File: config.mk
export PLATFORM = asap7
export DESIGN_NAME = id_ex_operand_stage
export DESIGN_NICKNAME = d
export VERILOG_FILES = /design/src/rtl/id_ex_operand_stage.sv
export SDC_FILE = /design/constraint.sdc
export NUM_CORES = 1
export LEC_CHECK = 0
export ABC_CLOCK_PERIOD_IN_PS = 650
export BUFFER_PORTS_ARGS = -buffer_cell BUFx2_ASAP7_75t_R
export CELL_PAD_IN_SITES_DETAIL_PLACEMENT = 0
export CELL_PAD_IN_SITES_GLOBAL_PLACEMENT = 1
export CORE_ASPECT_RATIO = 0.6
export CORE_MARGIN = 1.2
export CORE_UTILIZATION = 44
export CORNER = TC
export DETAILED_ROUTE_END_ITERATION = 8
export GPL_ROUTABILITY_DRIVEN = 0
export PLACE_DENSITY = 0.87
export SYNTH_ARGS = -nofsm -noshare
export SYNTH_HDL_FRONTEND = slang
export SYNTH_SLANG_ARGS = --single-unit
File: constraint.sdc
# times in ps, capacitances in fF
create_clock -name clk -period 650 [get_ports clk]
set_input_delay 32.5 -clock clk [delete_from_list [all_inputs] [get_ports clk]]
set_output_delay 32.5 -clock clk [all_outputs]
set_load 0.5 [all_outputs]
File: src/rtl/id_ex_operand_stage.sv
// ============================================================================
// id_ex_operand_stage : ID/EX pipeline register with MEM/WB operand forwarding,
//                       load-use detection and final ALU operand selection.
// Revision            : 1.0
// ============================================================================
`default_nettype none

module id_ex_operand_stage #(
    parameter int          DW     = 32,
    parameter int          RW     = 5,
    parameter logic [5:0]  NOP_OP = 6'd0
) (
    input  logic          clk,
    input  logic          rst_n,
    input  logic          stall,
    input  logic          flush,
    input  logic          id_valid,
    input  logic [5:0]    id_alu_op,
    input  logic [RW-1:0] id_rs,
    input  logic [RW-1:0] id_rt,
    input  logic [RW-1:0] id_dst,
    input  logic [DW-1:0] id_rs_data,
    input  logic [DW-1:0] id_rt_data,
    input  logic [DW-1:0] id_imm,
    input  logic [4:0]    id_shamt,
    input  logic          id_src_imm,
    input  logic          id_src_shamt,
    input  logic          id_reg_write,
    input  logic          id_mem_read,
    input  logic          id_mem_write,
    input  logic          id_mem_to_reg,
    input  logic          mem_reg_write,
    input  logic [RW-1:0] mem_dst,
    input  logic [DW-1:0] mem_fwd_data,
    input  logic          wb_reg_write,
    input  logic [RW-1:0] wb_dst,
    input  logic [DW-1:0] wb_fwd_data,
    output logic [DW-1:0] alu_a,
    output logic [DW-1:0] alu_b,
    output logic [5:0]    alu_op,
    output logic [DW-1:0] ex_store_data,
    output logic [RW-1:0] ex_dst,
    output logic          ex_valid,
    output logic          ex_reg_write,
    output logic          ex_mem_read,
    output logic          ex_mem_write,
    output logic          ex_mem_to_reg,
    output logic          load_use_hazard
);

    logic          valid_q,      valid_d;
    logic          reg_write_q,  reg_write_d;
    logic          mem_read_q,   mem_read_d;
    logic          mem_write_q,  mem_write_d;
    logic          mem_to_reg_q, mem_to_reg_d;
    logic [5:0]    alu_op_q,     alu_op_d;
    logic [RW-1:0] rs_q,         rs_d;
    logic [RW-1:0] rt_q,         rt_d;
    logic [RW-1:0] dst_q,        dst_d;
    logic [DW-1:0] rs_data_q,    rs_data_d;
    logic [DW-1:0] rt_data_q,    rt_data_d;
    logic [DW-1:0] imm_q,        imm_d;
    logic [4:0]    shamt_q,      shamt_d;
    logic          src_imm_q,    src_imm_d;
    logic          src_shamt_q,  src_shamt_d;

    logic [DW-1:0] fwd_rs;
    logic [DW-1:0] fwd_rt;

    assign load_use_hazard = valid_q & mem_read_q & (dst_q != '0) &
                             ((dst_q == id_rs) | (dst_q == id_rt));

    always_comb begin
        valid_d      = valid_q;
        reg_write_d  = reg_write_q;
        mem_read_d   = mem_read_q;
        mem_write_d  = mem_write_q;
        mem_to_reg_d = mem_to_reg_q;
        alu_op_d     = alu_op_q;
        rs_d         = rs_q;
        rt_d         = rt_q;
        dst_d        = dst_q;
        rs_data_d    = rs_data_q;
        rt_data_d    = rt_data_q;
        imm_d        = imm_q;
        shamt_d      = shamt_q;
        src_imm_d    = src_imm_q;
        src_shamt_d  = src_shamt_q;
        // A flush or a load-use stall both inject a fully cleared bubble.
        if (flush || (!stall && load_use_hazard)) begin
            valid_d      = 1'b0;
            reg_write_d  = 1'b0;
            mem_read_d   = 1'b0;
            mem_write_d  = 1'b0;
            mem_to_reg_d = 1'b0;
            alu_op_d     = NOP_OP;
            rs_d         = '0;
            rt_d         = '0;
            dst_d        = '0;
            rs_data_d    = '0;
            rt_data_d    = '0;
            imm_d        = '0;
            shamt_d      = '0;
            src_imm_d    = 1'b0;
            src_shamt_d  = 1'b0;
        end else if (!stall) begin
            valid_d      = id_valid;
            reg_write_d  = id_reg_write  & id_valid;
            mem_read_d   = id_mem_read   & id_valid;
            mem_write_d  = id_mem_write  & id_valid;
            mem_to_reg_d = id_mem_to_reg & id_valid;
            alu_op_d     = id_alu_op;
            rs_d         = id_rs;
            rt_d         = id_rt;
            dst_d        = id_dst;
            rs_data_d    = id_rs_data;
            rt_data_d    = id_rt_data;
            imm_d        = id_imm;
            shamt_d      = id_shamt;
            src_imm_d    = id_src_imm;
            src_shamt_d  = id_src_shamt;
        end
    end

    always_ff @(posedge clk or negedge rst_n) begin
        if (!rst_n) begin
            valid_q      <= 1'b0;
            reg_write_q  <= 1'b0;
            mem_read_q   <= 1'b0;
            mem_write_q  <= 1'b0;
            mem_to_reg_q <= 1'b0;
            alu_op_q     <= NOP_OP;
            rs_q         <= '0;
            rt_q         <= '0;
            dst_q        <= '0;
            rs_data_q    <= '0;
            rt_data_q    <= '0;
            imm_q        <= '0;
            shamt_q      <= '0;
            src_imm_q    <= 1'b0;
            src_shamt_q  <= 1'b0;
        end else begin
            valid_q      <= valid_d;
            reg_write_q  <= reg_write_d;
            mem_read_q   <= mem_read_d;
            mem_write_q  <= mem_write_d;
            mem_to_reg_q <= mem_to_reg_d;
            alu_op_q     <= alu_op_d;
            rs_q         <= rs_d;
            rt_q         <= rt_d;
            dst_q        <= dst_d;
            rs_data_q    <= rs_data_d;
            rt_data_q    <= rt_data_d;
            imm_q        <= imm_d;
            shamt_q      <= shamt_d;
            src_imm_q    <= src_imm_d;
            src_shamt_q  <= src_shamt_d;
        end
    end

    // Forwarding uses the registered indices, so a result landing during a stall is seen.
    always_comb begin
        fwd_rs = rs_data_q;
        if (mem_reg_write && (mem_dst != '0) && (mem_dst == rs_q)) begin
            fwd_rs = mem_fwd_data;
        end else if (wb_reg_write && (wb_dst != '0) && (wb_dst == rs_q)) begin
            fwd_rs = wb_fwd_data;
        end
    end

    always_comb begin
        fwd_rt = rt_data_q;
        if (mem_reg_write && (mem_dst != '0) && (mem_dst == rt_q)) begin
            fwd_rt = mem_fwd_data;
        end else if (wb_reg_write && (wb_dst != '0) && (wb_dst == rt_q)) begin
            fwd_rt = wb_fwd_data;
        end
    end

    assign alu_a         = src_shamt_q ? {{(DW-5){1'b0}}, shamt_q} : fwd_rs;
    assign alu_b         = src_imm_q ? imm_q : fwd_rt;
    assign ex_store_data = fwd_rt;
    assign alu_op        = alu_op_q;
    assign ex_dst        = dst_q;
    assign ex_valid      = valid_q;
    assign ex_reg_write  = reg_write_q;
    assign ex_mem_read   = mem_read_q;
    assign ex_mem_write  = mem_write_q;
    assign ex_mem_to_reg = mem_to_reg_q;

endmodule

`default_nettype wire

* After elaboration in Yosys (flattened, before gate mapping)
Cells that the tools add are included.
Cells by class: reductions and logical operators 12, mux-type cells 36, bitwise operators 8, eq/ne operators 7
Operators with widths (number):
- 32-bit 2-to-1 mux | 12
- 5-bit 2-to-1 mux | 8
- 5-bit == test | 6
- 5-bit nonzero test | 3
- 1-bit 2-to-1 mux | 14
- 6-bit 2-to-1 mux | 2
- 1-bit bitwise AND | 7
- 1-bit logical AND | 7
- 2-bit by 1-bit inequality test with 1-bit output, second input constant | 1
- 1-bit zero test | 1
- 1-bit logical OR | 1
- 1-bit bitwise OR | 1
Storage, ports and cells: logic and storage cells 78, bits of input ports 209, output and inout bits 113, bits in registers 129

* Longest topological paths before layout
Gate-level depths: netlist of run 1.
depth in word-level cells 6, depth in mapped cells 7, gate-level depth less buffers 5

* Least setup slack after synthesis of run 1
Ideal clock, no wire load.
path kind reg-to-output, start register rs_q[0], end output alu_a[3], setup slack 352.0 ps, path buffers 1, arrival 265.5 ps, required time 617.5 ps, stages on the path, launching flop included 7, cells stage by stage DFFASRHQNx1 -> XNOR2x1 -> OR3x1 -> OR3x2 -> BUFx3 -> OR3x1 -> OA211x2
On the way: word-level cells in the longest chain between the ends 5, elaborated cells on any way between the ends 7
RTL lines:
- from (decl) | line 57 | logic [RW-1:0] rs_q, rs_d;
- from (signal assigned) | line 149 | rs_q <= rs_d;
- 5-bit == test | line 166 | end else if (wb_reg_write && (wb_dst != '0) && (wb_dst == rs_q)) begin
- 1-bit logical AND | line 166
- 32-bit 2-to-1 mux | line 166
- 32-bit 2-to-1 mux (*) | line 164 | if (mem_reg_write && (mem_dst != '0) && (mem_dst == rs_q)) begin
- 32-bit 2-to-1 mux (*) | line 180 | assign alu_a = src_shamt_q ? {{(DW-5){1'b0}}, shamt_q} : fwd_rs;
- to (decl) | line 38 | output logic [DW-1:0] alu_a,
Mark *: on every way between the ends. The rest lies on a longest branch, timed or not.

* Final worst setup path of run 1
start register rt_q[4], end output ex_store_data[15]
On the way: word-level cells in the longest chain between the ends 4, elaborated cells on any way between the ends 6
RTL lines:
- from (decl) | line 58 | logic [RW-1:0] rt_q, rt_d;
- from (signal assigned) | line 150 | rt_q <= rt_d;
- 5-bit == test | line 175 | end else if (wb_reg_write && (wb_dst != '0) && (wb_dst == rt_q)) begin
- 1-bit logical AND | line 175
- 32-bit 2-to-1 mux | line 175
- 32-bit 2-to-1 mux (*) | line 173 | if (mem_reg_write && (mem_dst != '0) && (mem_dst == rt_q)) begin
- to (decl) | line 41 | output logic [DW-1:0] ex_store_data,
Marked as above.

==> flow_metrics.py, run 1 <==
metrics = {
    "status": {
        "outcome": "finished, final reports clean",
    },
    "timing": {
        "maxSlewHeadroom_pct": 7.88,
        "fin_tns_setup_ps": 0,
        "clock-skew-final_ps": 5.59,
        "tightest_slew_ps": 295,
        "setup_viol": 0,
        "maxSlewViolCount": 0,
        "min_period_over_period_pct": 84.6,
        "final-hold-violation-count": 0,
        "fmax_mhz": 1820,
        "rsz0062_at_grt": "no",
        "fin_crit_ps": 550,
    },
    "synthesis": {
        "synthAdderAreaFrac_pct": 0,
        "synth_warnings": 1,
        "synth_simple_gate_area_share_pct": 16.3,
        "synth.avg_cell_area_um2": 0.136,
        "synth_comb_area_leader": "compound AO/OA/AOI/OAI gates",
        "synthArstFlopShare_pct": 100,
        "synth-xor-area-share_pct": 3.61,
        "yosysSeqAreaShare_pct": 38.5,
        "ys_ff_latch": 129,
        "synth_compound_area_share_pct": 33.0,
        "ys.flop_type": "DFFASRHQNx1",
        "syn_area_um2": 127,
        "yosysUniqueCellTypes": 31,
        "synthCells": 934,
    },
    "power": {
        "leakagePower_nw": 136,
        "pwr_density_cell_nw_per_um2": 3890,
        "combPwrFrac_pct": 27.3,
        "ir_drop_uv": 1990,
        "p_clk_share_pct": 46.4,
        "switching_share_pct": 29.8,
        "power_switching_uw": 205,
        "seqPwrFrac_pct": 26.3,
        "report.power.total_uw": 688,
        "power.internal_uw": 483,
    },
    "cts": {
        "cts_tree": "done",
        "clk_path_buf_depth": 2,
        "clk_pin_slew_worst_paths_ps": 12,
        "htree_levels": 4,
        "clockRootBuffer": "BUFx8",
        "clock-sinks": 129,
        "postCtsSetupRepairBufs": 0,
        "clk_latency_ps": 78,
        "numCtsBuffers": 17,
    },
    "critical_path": {
        "worst-r2r-cell-count": 5,
        "r2r_setup_slack_ps": 258,
        "end_kind": "output pin",
        "worstSetupPathType": "register to output pin",
        "start_kind": "register",
        "arrival_ps": 517,
        "worstPathRequired_ps": 618,
        "rr_startpoint": "ex_dst[2]",
        "r2r_end": "rt_q[0]",
        "cp_max_fo": 32,
        "crit_start": "rt_q[4]",
    },
    "die": {
        "core_area_um2": 283,
        "die_x_um": 24.3,
        "ios": 322,
        "num_rows": 48,
        "die_y_um": 15.6,
        "die_area_um2": 379,
        "start_util_pct": 44.8,
    },
    "hold_path": {
        "hold_class": "input pin to asynchronous set/reset pin",
    },
    "final_layout": {
        "area_growth_pct": 39.2,
        "final_net_count": 1766,
        "drive_gt1_share_pct": 51.3,
        "antenna_cells": 0,
        "top_regs": "imm_q: 32 flops, rs_data_q: 32 flops, rt_data_q: 32 flops",
    },
    "global_route": {
        "grt.overflow.total": 0,
        "grt_start_max_net_pins": 77,
        "grt_pass1_wl_um": 6670,
        "grt_usage_pct": 14.0,
        "grt_pass1_vias": 12000,
    },
    "route": {
        "ant_nets": 0,
        "drc": 0,
        "vias_per_cell": 7.84,
        "dr.pass1.iters": 4,
        "wl_um": 4490,
        "vias": 13000,
        "wl_per_cell_um": 2.70,
        "drt_iter0_drc": 370,
    },
    "placed_design": {
        "port-buffer-count": 321,
        "place_hpwl_um": 2980,
    },
    "run": {
        "maxCapViolCount": 0,
    },
}
cell type report:
| class | instances | area, um^2 |
|---|---|---|
| tap | 96 | 2.80 |
| tie | 129 | 5.64 |
| sequential | 129 | 48.9 |
| fill | 1578 | 107 |
| inverter | 64 | 2.86 |
| clock buffer | 26 | 6.59 |
| clock inverter | 3 | 0.233 |
| timing repair buffer | 579 | 42.5 |
| multi-input combinational | 637 | 67.3 |
power groups by stage:
stage	clock network (mW)	registers (mW)	logic (mW)
global placement	0	0.183	0.160
finish	0.320	0.181	0.188
global route	0.330	0.182	0.196
CTS	0.321	0.181	0.186
floorplan	0	0.182	0.102
detailed placement	0	0.184	0.160
per-stage QoR:
step	util, %	cell area [um^2]	hold slack [ps]	instances	setup slack (ps)
final	62.4	177	3.16	1663	100
after global routing	62.4	177	1.15	1663	95.2
after CTS	62.4	177	0.899	1663	112
after detailed placement	53.7	152	57.9	1388	197
after global placement	53.7	152	59.2	1388	204
after floorplan	-	133	11.3	1062	352
cells in the final DEF (no fill, tap or decap):
cell type	netlist	final
OAI21x1	2	2
INVx4	0	1
INVx1	64	62
BUFx6f	5	2
BUFx8	0	2
AO21x2	0	1
AND5x1	2	2
NOR2x1	104	104
NAND2x2	1	1
TIEHIx1	1	129
XNOR2x2	11	11
AND3x1	45	45
OR2x2	3	3
AO221x1	30	30
AND4x1	1	1
AND2x2	45	45
OA211x2	7	7
BUFx3	12	10
AOI21x1	33	33
INVx3	0	4
OAI22x1	2	2
AOI221x1	1	1
OR3x2	1	1
AND5x2	2	2
XOR2x2	10	10
AO32x1	129	129
OR5x1	5	5
NAND2x1	11	11
DFFASRHQNx1	129	129
XNOR2x1	7	7
BUFx2	86	570
OA21x2	113	113
OR3x1	7	7
BUFx4	0	1
BUFx10	0	4
AO21x1	64	63
BUFx16f	0	16
NOR3x1	1	1
worst max-delay path: stages, from the launching register on:
cell and delay, ps:
DFFASRHQNx1 72, XOR2x2 80, AND5x2 53, NAND2x1 114, AO221x1 65, OA21x2 24, BUFx2 20
synth_stat cells, types with 2 or more instances:
library cell | count | share of area [%]
OAI21x1 | 2 | 0.18
OAI22x1 | 2 | 0.23
OR5x1 | 5 | 0.46
AND5x2 | 2 | 0.46
OR2x2 | 3 | 0.21
DFFASRHQNx1 | 129 | 38
XNOR2x1 | 7 | 0.96
OA21x2 | 113 | 9.1
NOR2x1 | 104 | 7.2
AOI21x1 | 33 | 3.0
NAND2x1 | 11 | 0.76
BUFx3 | 12 | 0.83
BUFx6f | 5 | 0.57
OR3x1 | 7 | 0.48
AO32x1 | 129 | 12
XNOR2x2 | 11 | 1.4
OA211x2 | 7 | 0.64
AND3x1 | 45 | 3.1
AND2x2 | 45 | 3.1
AND5x1 | 2 | 0.18
INVx1 | 64 | 2.2
XOR2x2 | 10 | 1.3
AO221x1 | 30 | 3.4
AO21x1 | 64 | 4.4
BUFx2 | 86 | 4.9
cells by family (layout without fill, tap and decap cells):
family | Yosys count | count (layout)
buf+inv | 167 | 672
flops | 129 | 129
compound gates | 381 | 381
simple gates | 228 | 228
other cells | 1 | 129
xor+xnor | 28 | 28
how the worst max path moves through the flow:
stage | cells after the start | slack, ps | to
after global routing | 6 | 95 | ex_store_data[15]
after detailed placement | 6 | 197 | alu_b[31]
after CTS | 6 | 112 | alu_b[31]
final | 6 | 100 | ex_store_data[15]
after floorplan | 6 | 352 | alu_a[3]
after global placement | 6 | 204 | alu_b[31]
routing by layer:
layer	share of wire, %	GRT usage, %	wire length (um)	up-vias
M1	-	-	-	4543
M2	34	33.1	1530	6881
M3	43	25.4	1950	1386
M4	18	6.47	787	216
M5	4.8	4.06	215	6
M6	0.16	0	7	0
M7	0	0	0	-
repair_timing:
item | 4_1_cts | 5_1_grt
gates resized for setup | 0 | 0
hold buffers | 246 | 0
hold endpoints to repair | 192 | 0
endpoints found under the setup margin | 0 | 0
No activity file was read; power rests on OpenSTA's default activity.
==> inputs of run 2 (changes only) <==
- ABC_CLOCK_PERIOD_IN_PS: 650 -> 560
- CORE_UTILIZATION: 44 -> 41
- PLACE_DENSITY: 0.87 -> 0.82
- clock period: 650 -> 560 ps (I/O delays scaled with it)
==> flow_metrics.py, run 2 (synthesized netlist as in run 1, its figures left out) <==
metrics = {
    "status": {
        "outcome": "finished, final reports clean",
    },
    "die": {
        "core_area_um2": 300,
        "die_x_um": 25.1,
        "die_area_um2": 403,
        "die_y_um": 16.0,
        "num_rows": 49,
        "ios": 322,
        "start_util_pct": 42.3,
    },
    "route": {
        "drt_iter0_drc": 298,
        "wl_per_cell_um": 2.70,
        "vias_per_cell": 7.79,
        "ant_nets": 0,
        "dr.pass1.iters": 4,
        "drc": 0,
        "vias": 13100,
        "wl_um": 4530,
    },
    "run": {
        "maxCapViolCount": 0,
    },
    "timing": {
        "min_period_over_period_pct": 86.6,
        "maxSlewHeadroom_pct": 19.3,
        "setup_ws_ps": 74.8,
        "maxSlewViolCount": 0,
        "fin_crit_ps": 485,
        "fin_tns_setup_ps": 0,
        "setup_viol": 0,
        "clock-skew-final_ps": 6.23,
        "tightest_slew_ps": 258,
        "worst_hold_slack_ps": 2.83,
        "fmax_mhz": 2060,
        "final-hold-violation-count": 0,
        "rsz0062_at_grt": "no",
    },
    "critical_path": {
        "worstSetupPathType": "register to output pin",
        "end_kind": "output pin",
        "cp_max_fo": 41,
        "crit_start": "rt_q[2]",
        "arrival_ps": 457,
        "rr_startpoint": "ex_dst[4]",
        "start_kind": "register",
        "worstPathRequired_ps": 532,
    },
    "final_layout": {
        "antenna_cells": 0,
        "drive_gt1_share_pct": 51.7,
        "final_common_cell": "BUFx2",
        "regArea_um2": 48.9,
        "top_regs": "imm_q: 32 flops, rs_data_q: 32 flops, rt_data_q: 32 flops",
        "fill_cells": 1627,
        "area_growth_pct": 40.2,
        "most-common-layout-cells": "BUFx2, AO32x1, DFFASRHQNx1, TIEHIx1, OA21x2",
        "final_util_pct": 59.4,
        "multi_input_area_um2": 67.3,
        "final_net_count": 1776,
    },
    "global_route": {
        "grt_pass1_vias": 12100,
        "m4_usage_pct": 5.97,
        "grt_usage_pct": 13.4,
        "use_m2_pct": 30.5,
        "grt.overflow.total": 0,
        "top_usage_layer": "M2",
        "grt_use_m3_pct": 24.9,
        "grt_start_max_net_pins": 104,
        "grt_pass1_wl_um": 6840,
    },
    "cts": {
        "clk_latency_ps": 79,
        "postCtsSetupRepairBufs": 0,
        "cts_tree": "done",
        "clockRootBuffer": "BUFx8",
        "clk_pin_slew_worst_paths_ps": 13,
        "clock-sinks": 129,
        "numCtsBuffers": 17,
        "cts_hold_buf": 252,
        "clk_path_buf_depth": 2,
        "ctsResizeCount": 0,
        "htree_levels": 4,
    },
    "power": {
        "ir_drop_uv": 2660,
        "report.power.total_uw": 811,
        "leakagePower_nw": 138,
        "pwr_density_cell_nw_per_um2": 4550,
    },
    "placed_design": {
        "pre_cts_ws_ps": 159,
        "port-buffer-count": 321,
        "place_hpwl_um": 3030,
    },
    "hold_path": {
        "hold_class": "input pin to register",
        "hp-start": "id_rt[4]",
    },
}
-- run 2: cell types whose count changed in the layout (fill, tap and decap cells not counted) --
| cell | before | now |
|---|---|---|
| INVx5 | 0 | 2 |
| BUFx2 | 570 | 577 |
| INVx4 | 1 | 2 |
| BUFx6f | 2 | 4 |
| BUFx8 | 2 | 3 |
-- run 2: through the flow --
stage	instance area [um^2]	std cells
2_1_floorplan	133	1062
4_1_cts	178	1677
3_3_place_gp	153	1393
5_1_grt	178	1678
3_5_place_dp	153	1393
6_report	178	1678
-- run 2: worst max-delay path: stages, from the launching register on --
cell and delay, ps:
DFFASRHQNx1 74, XNOR2x1 29, OR5x1 53, OR2x2 77, BUFx3 63, OA21x2 34, AO21x1 22, BUFx2 19
-- run 2: worst paths after layout --
check | depth (start not counted) | slack (ps) | endpoint
worst max register to register | 5 | 151 | imm_q[29]
worst min-delay path | 4 | 3 | rt_q[4]
min in group asynchronous | 3 | 14 | rt_data_q[28]
worst min register to register | 2 | 72 | ex_reg_write
max in group asynchronous | 4 | 410 | rt_data_q[7]
worst max-delay path | 7 | 75 | alu_b[18]
-- run 2: cell type report --
cell class | instances | share of cell area, %
tie cells | 129 | 3.17
well taps | 98 | 1.60
flip-flops and latches | 129 | 27.4
inverters | 64 | 1.60
repair buffers | 589 | 24.4
clock inverters | 6 | 0.295
multi-input cells | 637 | 37.8
clock buffers | 26 | 3.68
-- run 2: report_power, final --
group / internal (mW) / total (mW) / switching (mW)
Sequential: 0.197 / 0.210 / 0.0124
Clock: 0.247 / 0.381 / 0.134
Combinational: 0.119 / 0.220 / 0.101
Total: 0.564 / 0.811 / 0.247
-- run 2: metal layers --
layer | up-vias | routed length (um) | part of all wire, %
M1 | 4565 | - | -
M2 | 6952 | 1560 | 34
M3 | 1329 | 2000 | 44
M4 | 224 | 723 | 16
M5 | 0 | 246 | 5.4
M6 | 0 | 0 | 0
M7 | - | 0 | 0
==> inputs of run 3 (changes only) <==
==> constraint.sdc (replaced) <==
# times in ps, capacitances in fF
create_clock -name clk -period 560 [get_ports clk]
set_input_delay 112 -clock clk [delete_from_list [all_inputs] [get_ports clk]]
set_output_delay 112 -clock clk [all_outputs]
set_load 0.5 [all_outputs]
==> flow_metrics.py, run 3 (synthesized netlist as in run 1, its figures left out) <==
metrics = {
    "final_layout": {
        "area_growth_pct": 26.5,
        "antenna_cells": 0,
        "most-common-layout-cells": "BUFx2, AO32x1, DFFASRHQNx1, TIEHIx1, OA21x2",
        "fin_cells": 1434,
        "top_regs": "imm_q: 32 flops, rs_data_q: 32 flops, rt_data_q: 32 flops",
        "final_net_count": 1532,
        "drive_gt1_share_pct": 42.9,
        "final_common_cell": "BUFx2",
    },
    "power": {
        "combPwrFrac_pct": 24.2,
        "ir_drop_uv": 1790,
        "seqPwrFrac_pct": 26.7,
        "power_switching_uw": 238,
        "p_clk_share_pct": 49.1,
        "leakagePower_nw": 123,
        "switching_share_pct": 30.3,
        "power.internal_uw": 547,
        "pwr_density_cell_nw_per_um2": 4890,
    },
    "timing": {
        "setup_ws_ps": 14.0,
        "clock-skew-final_ps": 6.03,
        "fin_crit_ps": 546,
        "maxSlewViolCount": 0,
        "fmax_mhz": 1830,
        "min_period_over_period_pct": 97.5,
        "maxSlewHeadroom_pct": 15.7,
        "setup_viol": 0,
        "tightest_slew_ps": 270,
        "fin_tns_setup_ps": 0,
        "rsz0062_at_grt": "no",
        "final-hold-violation-count": 0,
    },
    "route": {
        "vias": 11900,
        "wl_per_cell_um": 3.09,
        "wl_um": 4430,
        "ant_nets": 0,
        "drt_iter0_drc": 415,
        "drc": 0,
        "vias_per_cell": 8.33,
        "dr.pass1.iters": 4,
    },
    "die": {
        "die_x_um": 25.1,
        "die_area_um2": 403,
        "core_area_um2": 300,
        "start_util_pct": 42.3,
        "die_y_um": 16.0,
        "num_rows": 49,
        "ios": 322,
    },
    "global_route": {
        "grt_pass1_wl_um": 6470,
        "grt.overflow.total": 0,
        "grt_pass1_vias": 10800,
        "grt_start_max_net_pins": 96,
        "grt_usage_pct": 12.9,
    },
    "cts": {
        "clockRootBuffer": "BUFx8",
        "clk_path_buf_depth": 2,
        "cts_hold_buf": 0,
        "postCtsSetupRepairBufs": 0,
        "clk_pin_slew_worst_paths_ps": 13,
        "clk_latency_ps": 79,
        "clock-sinks": 129,
        "ctsResizeCount": 0,
        "htree_levels": 4,
        "cts_tree": "done",
        "numCtsBuffers": 17,
    },
    "critical_path": {
        "path_delay_family": "simple AND/OR/NAND/NOR gates",
        "path_buf_inv": 2,
        "cp_num_cells": 7,
        "arrival_ps": 434,
        "cp_max_fo": 53,
        "worst-r2r-cell-count": 5,
        "crit_chain": "XNOR2x1 -> OR5x1 -> OR2x2 -> BUFx6f -> OA21x2 -> AO21x1 -> BUFx2",
        "worstPathRequired_ps": 448,
        "cp_slowest_cell": "DFFASRHQNx1",
        "slowest_delay_ps": 78,
        "end_kind": "output pin",
        "start_kind": "register",
        "worstSetupPathType": "register to output pin",
    },
    "run": {
        "maxCapViolCount": 0,
    },
    "status": {
        "outcome": "finished, final reports clean",
    },
    "placed_design": {
        "pre_cts_ws_ps": 60.4,
        "port-buffer-count": 321,
        "place_hpwl_um": 3110,
        "placed_cells": 1402,
    },
    "hold_path": {
        "hold_class": "input pin to asynchronous set/reset pin",
    },
}
run 3: power groups by stage:
stage	registers, mW	logic [mW]	clock network, mW
floorplan	0.211	0.118	0
global placement	0.213	0.188	0
detailed placement	0.213	0.189	0
CTS	0.210	0.189	0.387
global route	0.211	0.199	0.398
finish	0.210	0.190	0.386
run 3: final cells by class:
type / instances / area, um^2
flip-flops and latches: 129 / 48.9
tie cells: 129 / 5.64
well taps: 98 / 2.86
clock inverters: 6 / 0.496
fillers: 1669 / 139
multi-input cells: 637 / 67.3
clock buffers: 26 / 6.69
inverters: 64 / 2.86
repair buffers: 345 / 25.9
run 3: metrics by stage:
stage	util [%]	power (mW)	hold slack [ps]	instance area [um^2]
final	53.5	0.786	43.0	161
after CTS	53.5	0.786	51.6	161
after floorplan	-	0.329	70.6	133
after detailed placement	51.1	0.402	73.3	153
after global routing	53.5	0.807	47.1	161
after global placement	51.1	0.401	72.1	153
run 3: metal layers:
layer  part of all wire [%]  wire length (um)  global-route usage, %  up-vias
M1                        -                 -                      -     4078
M2                       36              1610                   30.2     6492
M3                       42              1880                   22.7     1155
M4                       15               684                   6.02      218
M5                      6.0               266                   5.00        0
M6                        0                 0                      0        0
M7                        0                 0                      0        -
run 3: path summary, 6_finish.rpt:
kind                       slack [ps]             to          from
max                                14      alu_b[26]       rt_q[2]
min                                43  rt_data_q[25]         rst_n
max reg2reg                       207  rt_data_q[12]     ex_dst[4]
min reg2reg                        73   ex_mem_write  ex_mem_write
max in group asynchronous         335      imm_q[31]         rst_n
min in group clk                   54      alu_op[4]  id_alu_op[4]
